$ cat config.mk
export PLATFORM = asap7
export DESIGN_NAME = quantizer
export DESIGN_NICKNAME = d
export VERILOG_FILES = /design/src/rtl/quantizer.sv
export SDC_FILE = /design/constraint.sdc
export NUM_CORES = 1
export LEC_CHECK = 0
export BUFFER_PORTS_ARGS = -buffer_cell BUFx2_ASAP7_75t_R
export CAP_MARGIN = 20
export CORE_ASPECT_RATIO = 1.25
export CORE_MARGIN = 1
export CORE_UTILIZATION = 40
export CORNER = WC
export CTS_CLUSTER_DIAMETER = 30
export DETAILED_ROUTE_END_ITERATION = 12
export GPL_ROUTABILITY_DRIVEN = 0
export SLEW_MARGIN = 5
export SYNTH_ARGS = -nofsm -noshare
export SYNTH_HDL_FRONTEND = slang
export SYNTH_SLANG_ARGS = --single-unit
export TNS_END_PERCENT = 30
$ cat constraint.sdc
# times in ps, capacitances in fF
create_clock -name clk -period 2570 [get_ports clk]
set_clock_uncertainty 15 [all_clocks]
set_input_delay 257 -clock clk [delete_from_list [all_inputs] [get_ports clk]]
set_output_delay 257 -clock clk [all_outputs]
set_load 1 [all_outputs]
$ cat src/rtl/quantizer.sv
// Quantizer: takes row-major DCT coefficients, looks up the per-index inverse-quantization
// byte from an external registered ROM, multiplies and rounds, and streams the result out.
module quantizer #(
  parameter int COEF_W = 12
) (
  input  logic              clk,
  input  logic              rst_n,
  input  logic              in_valid,
  output logic              in_ready,
  input  logic              in_sop,
  input  logic [COEF_W-1:0] in_coef,
  output logic [5:0]        romq_a,
  input  logic [7:0]        romq_d,
  output logic              o_valid,
  input  logic              o_ready,
  output logic [COEF_W-1:0] o_data,
  output logic [5:0]        o_idx,
  output logic              o_last
);

  localparam int ProdW = COEF_W + 9;
  localparam logic signed [ProdW-1:0] RoundBias = ProdW'(128);

  logic                     en;
  logic [5:0]               idx_cnt;
  logic [5:0]               acc_idx;
  logic                     s1_valid;
  logic [5:0]               s1_idx;
  logic [COEF_W-1:0]        s1_coef;
  logic signed [ProdW-1:0]  prod;
  logic signed [ProdW-1:0]  prod_rnd;

  assign en       = !o_valid || o_ready;
  assign in_ready = en;
  assign acc_idx  = in_sop ? 6'd0 : idx_cnt;

  // While stalled, keep addressing the held entry so romq_d stays aligned with stage 1.
  assign romq_a = en ? acc_idx : s1_idx;

  // ROM byte is unsigned: widen with a zero MSB before the signed multiply.
  assign prod     = ProdW'($signed(s1_coef)) * ProdW'($signed({1'b0, romq_d}));
  assign prod_rnd = prod + RoundBias;

  always_ff @(posedge clk or negedge rst_n) begin
    if (!rst_n) begin
      idx_cnt  <= '0;
      s1_valid <= 1'b0;
      s1_idx   <= '0;
      s1_coef  <= '0;
      o_valid  <= 1'b0;
      o_data   <= '0;
      o_idx    <= '0;
      o_last   <= 1'b0;
    end else if (en) begin
      s1_valid <= in_valid;
      if (in_valid) begin
        s1_coef <= in_coef;
        s1_idx  <= acc_idx;
        idx_cnt <= acc_idx + 6'd1;
      end
      o_valid <= s1_valid;
      if (s1_valid) begin
        // |result| <= |coef|, so dropping the upper bits never loses information.
        o_data <= COEF_W'(prod_rnd >>> 8);
        o_idx  <= s1_idx;
        o_last <= (s1_idx == 6'd63);
      end
    end
  end

endmodule

==> results of run 1 <==
## cells in the final DEF, fill, tap and decap left out, drive strengths merged
master | synthesis | layout
OR3 | 22 | 22
INV | 143 | 145
OA211 | 9 | 9
AND5 | 2 | 2
OA22 | 1 | 1
OR4 | 6 | 6
OR2 | 20 | 20
AO21 | 39 | 39
NOR2 | 23 | 23
OA221 | 1 | 1
AO211 | 5 | 5
AOI21 | 11 | 11
NAND3 | 1 | 1
AND3 | 21 | 21
MAJ | 16 | 16
AND4 | 2 | 2
XOR2 | 11 | 11
NAND2 | 45 | 45
XNOR2 | 59 | 59
OR5 | 3 | 3
DFFASRHQN | 45 | 45
TIEHI | 1 | 45
OAI22 | 2 | 2
AO32 | 3 | 3
OAI21 | 20 | 20
OA21 | 16 | 16
AOI221 | 1 | 1
FA | 60 | 60
AO22 | 1 | 1
AND2 | 90 | 90
NOR3 | 1 | 1
BUF | 22 | 59
## metal layers
layer / wire length, µm / GRT usage, % / part of all wire, % / up-vias
M1: - / - / - / 2169
M2: 599 / 15.8 / 38 / 3120
M3: 851 / 16.6 / 55 / 168
M4: 75 / 0.921 / 4.8 / 33
M5: 32 / 1.61 / 2.1 / 0
M6: 0 / 0 / 0 / 0
M7: 0 / 0 / 0 / -
## cell type report
type                       count  share of cell area, %
clock buffer                   5                  0.553
timing repair buffer          54                   4.26
inverter                     143                   6.86
sequential                    45                   18.5
clock inverter                 2                  0.205
multi-input combinational    491                   63.8
tie                           45                   2.13
tap                          118                   3.73
## through the flow
stage                     utilization, %  hold slack, ps
after detailed placement            44.6            68.3
after floorplan                        -            64.1
after global placement              44.6            67.6
after CTS                           44.9            67.8
after global routing                44.9            70.7
final                               44.9            66.2
## registers in the layout, indices dropped and copies added (netlist names)
| register | flops |
|---|---|
| o_data | 12 |
| o_valid | 1 |
| o_last | 1 |
| s1_valid | 1 |
| s1_coef | 12 |
| s1_idx | 6 |
| o_idx | 6 |
| idx_cnt | 6 |
## logic make-up after synthesis
kind of cell / Yosys count
adder cells (fa/ha/maj): 76
AND/OR/NAND/NOR: 236
other: 1
buffers and inverters: 165
AO/OA/AOI/OAI: 109
XOR/XNOR: 70
flip-flops: 45
## power by group through the flow
stage	logic, mW	clock network (mW)	registers (mW)
finish	0.171	0.00858	0.0257
global route	0.181	0.00918	0.0260
CTS	0.173	0.00876	0.0257
detailed placement	0.173	0	0.0261
global placement	0.172	0	0.0261
floorplan	0.158	0	0.0254
## final timing paths
path                            slack (ps)  cells past startpoint       start          to
worst max-delay path                  1300                     22   romq_d[1]  o_data[11]
worst min-delay path                    66                      1      o_last      o_last
worst max register to register        1333                     22  s1_coef[6]  o_data[11]
worst min register to register          66                      1      o_last      o_last
max in group asynchronous             2213                      2       rst_n  o_data[10]
min in group asynchronous              154                      1       rst_n  s1_coef[1]
==> flow_summary.yaml, run 1 <==
clock_network:
  cts_buffer_depth: 2
  cts_tree: "done"
  root_buffer: "BUFx4"
  cts_buffers: 5
  cts.sinks: 45
  htreeDepth: 2
  cts_setup_buffers: 0
  cts-resized-gates: 0
  clkSlewWorstSetupHoldPaths_ps: 44
  cts_hold_buf: 0
  clkLatencyLatePin_ps: 85
die:
  num_rows: 59
  num_io_pins: 52
  fp.coreArea_um2: 206
  initial_utilization_pct: 40.9
  fp.dieH_um: 18.2
  die_x_um: 15.0
  die_area_um2: 272
synthesis:
  synth_comb_area_leader: "simple AND/OR/NAND/NOR gates"
  synth_area_leaders: "DFFASRHQNx1, FAx1, XNOR2x2, AND2x2, INVx1"
  synth_area_per_cell_um2: 0.120
  ys_warn_count: 1
  netlist.area_leader.share_pct: 20.3
  synth_top_area_cell: "DFFASRHQNx1"
  synthAdderAreaFrac_pct: 17.1
  synth_cell_types: 36
  async_flop_share_pct: 100
  ys_top_cells_by_count: "INVx1, AND2x2, FAx1"
  ys_seq_area_share_pct: 20.3
  synthXorXnorAreaFrac_pct: 13.4
  synthesis.area_um2: 84.0
  synth-simple-area-share_pct: 25.1
  syn_inst: 702
  yosysMostFrequentCell: "INVx1"
  ys.flop_type: "DFFASRHQNx1"
  synth_compound_area_share_pct: 14.6
  synth_seq_cells: 45
power_and_ir_drop:
  clockPowerShare_pct: 4.2
  seqPwrFrac_pct: 12.5
  max-vdd-ir-drop_mv: 0.887
  p_leak_nw: 900
  p_per_area_nw_per_um2: 2230
  share_comb_of_total_power_pct: 83.4
  power_mw: 0.206
  cell_internal_pwr_mw: 0.115
  switching_share_pct: 43.4
  p_sw_mw: 0.0893
routing:
  vias_per_cell: 6.08
  vias: 5490
  routed_wl_um: 1560
  drc_errors: 0
  antenna_left: 0
  avgRoutedWirePerCell_um: 1.73
  drtPass1Iterations: 6
  drt-initial-drc-count: 75
timing:
  min_period_over_period_pct: 49.4
  setup_viol: 0
  period_minus_slack_ps: 1270
  hold_violations: 0
  fin_tns_setup_ps: 0
  rsz0062_at_grt: "no"
  worst_slew_pin_slew_ps: 250
  setup_ws_ps: 1300
  timing.fmax_ghz: 0.787
  max_slew_margin_pct: 22.0
  final_max_slew_viol_count: 0
job:
  maxCapViolations: 0
placement:
  place.port_buffers: 51
  dp_cells: 896
  place_ws_ps: 1209
  placed_cell_area_um2: 91.6
  dp_hpwl_um: 1310
run_status:
  status: "completed"
global_route:
  grt_pass1_wl_um: 2590
  grt_util_all_layers_pct: 7.26
  grt_pass1_vias: 5416
  gr-total-overflow: 0
  grt_max_degree: 34
worst_setup_path:
  end_kind: "flop"
  crit_type: "primary input to flop"
  crit_chain: "BUFx2, AND2x2, XNOR2x2, XNOR2x2, FAx1, INVx1, FAx1, INVx1, FAx1, INVx1, FAx1, OR2x2, AO21x1, OA21x2, OR2x2, AO21x2, OAI22x1, AND3x1, NOR3x1, AO32x1, AO21x1, OA211x2"
  worstPathBufferInverterCount: 4
  worst_path_largest_cell_delay_ps: 82
  cp.arrival_ps: 1329
  crit_fanout: 18
  cp_top_family: "compound AO/OA/AOI/OAI gates"
  critPathRequiredTime_ps: 2629
  critPathLaunchType: "primary input"
  cpMostUsedCell: "FAx1"
  cp_slowest_cell: "FAx1"
cells_and_area:
  layout-drive-gt1-share_pct: 37.6
  seq_area_um2: 17.1
  nNetsFinal: 870
  design_area_um2: 92.3
  multiInputGateArea_um2: 58.9
  fillCellCount: 1165
  diodes: 0
  fin_cells: 903
  areaGrowthSynthToFinish_pct: 9.86
worst_hold_path:
  hold_class: "flop to flop"
No activity file was read; power rests on OpenSTA's default activity.
==> run 2, diff against run 1 <==
==> constraint.sdc (replaced) <==
# times in ps, capacitances in fF
create_clock -name clk -period 1300 [get_ports clk]
set_clock_uncertainty 15 [all_clocks]
set_input_delay 130 -clock clk [delete_from_list [all_inputs] [get_ports clk]]
set_output_delay 130 -clock clk [all_outputs]
set_load 1 [all_outputs]
==> run 2 against run 1 <==
  * Combinational power is 99% higher
  * Sequential power is 96% higher
  * First-iteration DRC count is 41% higher
  * Clock power is 120% higher
  * Non-clock buffer count is 8 higher
  * Cell count is 1.0% higher
  * Largest cell class unchanged
  * Highest routed layer unchanged
==> flow_summary.yaml, run 2 (synthesis results as in run 1) <==
routing:
  drt-initial-drc-count: 106
  routed_wl_um: 1570
  drc_errors: 0
  avgRoutedWirePerCell_um: 1.72
  vias_per_cell: 6.16
  drtPass1Iterations: 4
  antenna_left: 0
  vias: 5614
timing:
  timing.fmax_ghz: 0.830
  min_period_over_period_pct: 92.7
  setup_viol: 0
  hold_ws_ps: 33.3
  rsz0062_at_grt: "no"
  worst_slew_pin_slew_ps: 258
  hold_violations: 0
  max_slew_margin_pct: 19.4
  final_max_slew_viol_count: 0
  fin_tns_setup_ps: 0
  period_minus_slack_ps: 1205
clock_network:
  cts-resized-gates: 0
  cts_hold_buf: 0
  cts_setup_buffers: 0
  htreeDepth: 2
  cts_buffers: 5
  cts_tree: "done"
  root_buffer: "BUFx4"
  cts_buffer_depth: 2
  clkSlewWorstSetupHoldPaths_ps: 48
  clkLatencyLatePin_ps: 89
  cts.sinks: 45
worst_setup_path:
  cp_slowest_cell: "DFFASRHQNx1"
  cp_top_family: "compound AO/OA/AOI/OAI gates"
  crit_fanout: 9
  cp.arrival_ps: 1271
  crit_type: "flop to flop"
  critPathRequiredTime_ps: 1366
  worst_path_largest_cell_delay_ps: 117
  end_kind: "flop"
  critPathLaunchType: "flop"
  crit_chain: "INVx1, AND2x2, XNOR2x2, XNOR2x2, FAx1, INVx1, FAx1, INVx1, FAx1, INVx1, FAx1, OR2x2, AO21x1, OA21x2, OR2x2, AO21x2, OAI22x1, AND3x1, NOR3x1, AO32x1, AO21x1, OA211x2"
  worstPathBufferInverterCount: 4
die:
  fp.dieH_um: 18.2
  num_io_pins: 52
  num_rows: 59
  fp.coreArea_um2: 206
  die_x_um: 15.0
  die_area_um2: 272
  initial_utilization_pct: 40.9
power_and_ir_drop:
  cell_internal_pwr_mw: 0.230
  max-vdd-ir-drop_mv: 1.49
  p_sw_mw: 0.178
  share_comb_of_total_power_pct: 83.0
  p_per_area_nw_per_um2: 4390
  p_leak_nw: 910
  seqPwrFrac_pct: 12.3
  switching_share_pct: 43.5
  clockPowerShare_pct: 4.7
cells_and_area:
  design_area_um2: 93.2
  fillCellCount: 1156
  top_regs: "o_data x12, s1_coef x12"
  layout_commonest_cell: "INVx1"
  fin_util_pct: 45.3
  diodes: 0
  layout_common_cells: "INVx1, AND2x2, BUFx2"
  layout-drive-gt1-share_pct: 38.3
  nNetsFinal: 878
  areaGrowthSynthToFinish_pct: 10.9
run_status:
  status: "completed"
placement:
  place.port_buffers: 51
  dp_hpwl_um: 1310
  placed_cell_area_um2: 92.2
global_route:
  gr-total-overflow: 0
  grt_pass1_wl_um: 2640
  grt_max_degree: 28
  grt_pass1_vias: 5433
  grt_util_all_layers_pct: 7.38
job:
  maxCapViolations: 0
worst_hold_path:
  hold_class: "primary input to async pin"
run 2: per-layer routing:
metal	wire length [µm]	up-vias	GRT usage [%]
M6	0	0	0
M2	611	3200	16.3
M1	-	2185	-
M7	0	-	0
M5	37	0	1.68
M4	71	37	0.979
M3	850	192	16.6
run 2: power by group through the flow:
stage	clock, mW	sequential, mW	combinational, mW
after global placement	0	0.0513	0.342
after floorplan	0	0.0501	0.312
after CTS	0.0198	0.0505	0.344
after detailed placement	0	0.0514	0.343
after global routing	0.0208	0.0512	0.359
final	0.0193	0.0503	0.340
run 2: final cells by class:
type | count | area (µm²) | share of cell area [%]
flip-flops and latches | 45 | 17.1 | 18.3
clock inverters | 3 | 0.525 | 0.563
repair buffers | 62 | 4.52 | 4.85
multi-input cells | 491 | 58.9 | 63.2
inverters | 143 | 6.33 | 6.79
well taps | 118 | 3.44 | 3.69
tie cells | 45 | 1.97 | 2.11
clock buffers | 5 | 0.510 | 0.547
run 2: path summary, 6_finish.rpt:
path                            start         end  slack [ps]  cells past startpoint
hold / removal                  rst_n  idx_cnt[1]          33                      1
setup / recovery           s1_coef[6]  o_data[11]          95                     22
hold reg to reg                o_last      o_last          66                      1
setup reg to reg           s1_coef[6]  o_data[11]          95                     22
min in group clk               o_last      o_last          66                      1
max in group asynchronous       rst_n   o_data[8]        1059                      2
run 2: metrics by stage:
stage	power, mW	setup WS (ps)	std cells
global placement	0.393	89.0	904
floorplan	0.362	80.0	746
CTS	0.414	89.3	912
finish	0.410	94.8	912
global route	0.431	42.6	912
detailed placement	0.395	80.7	904
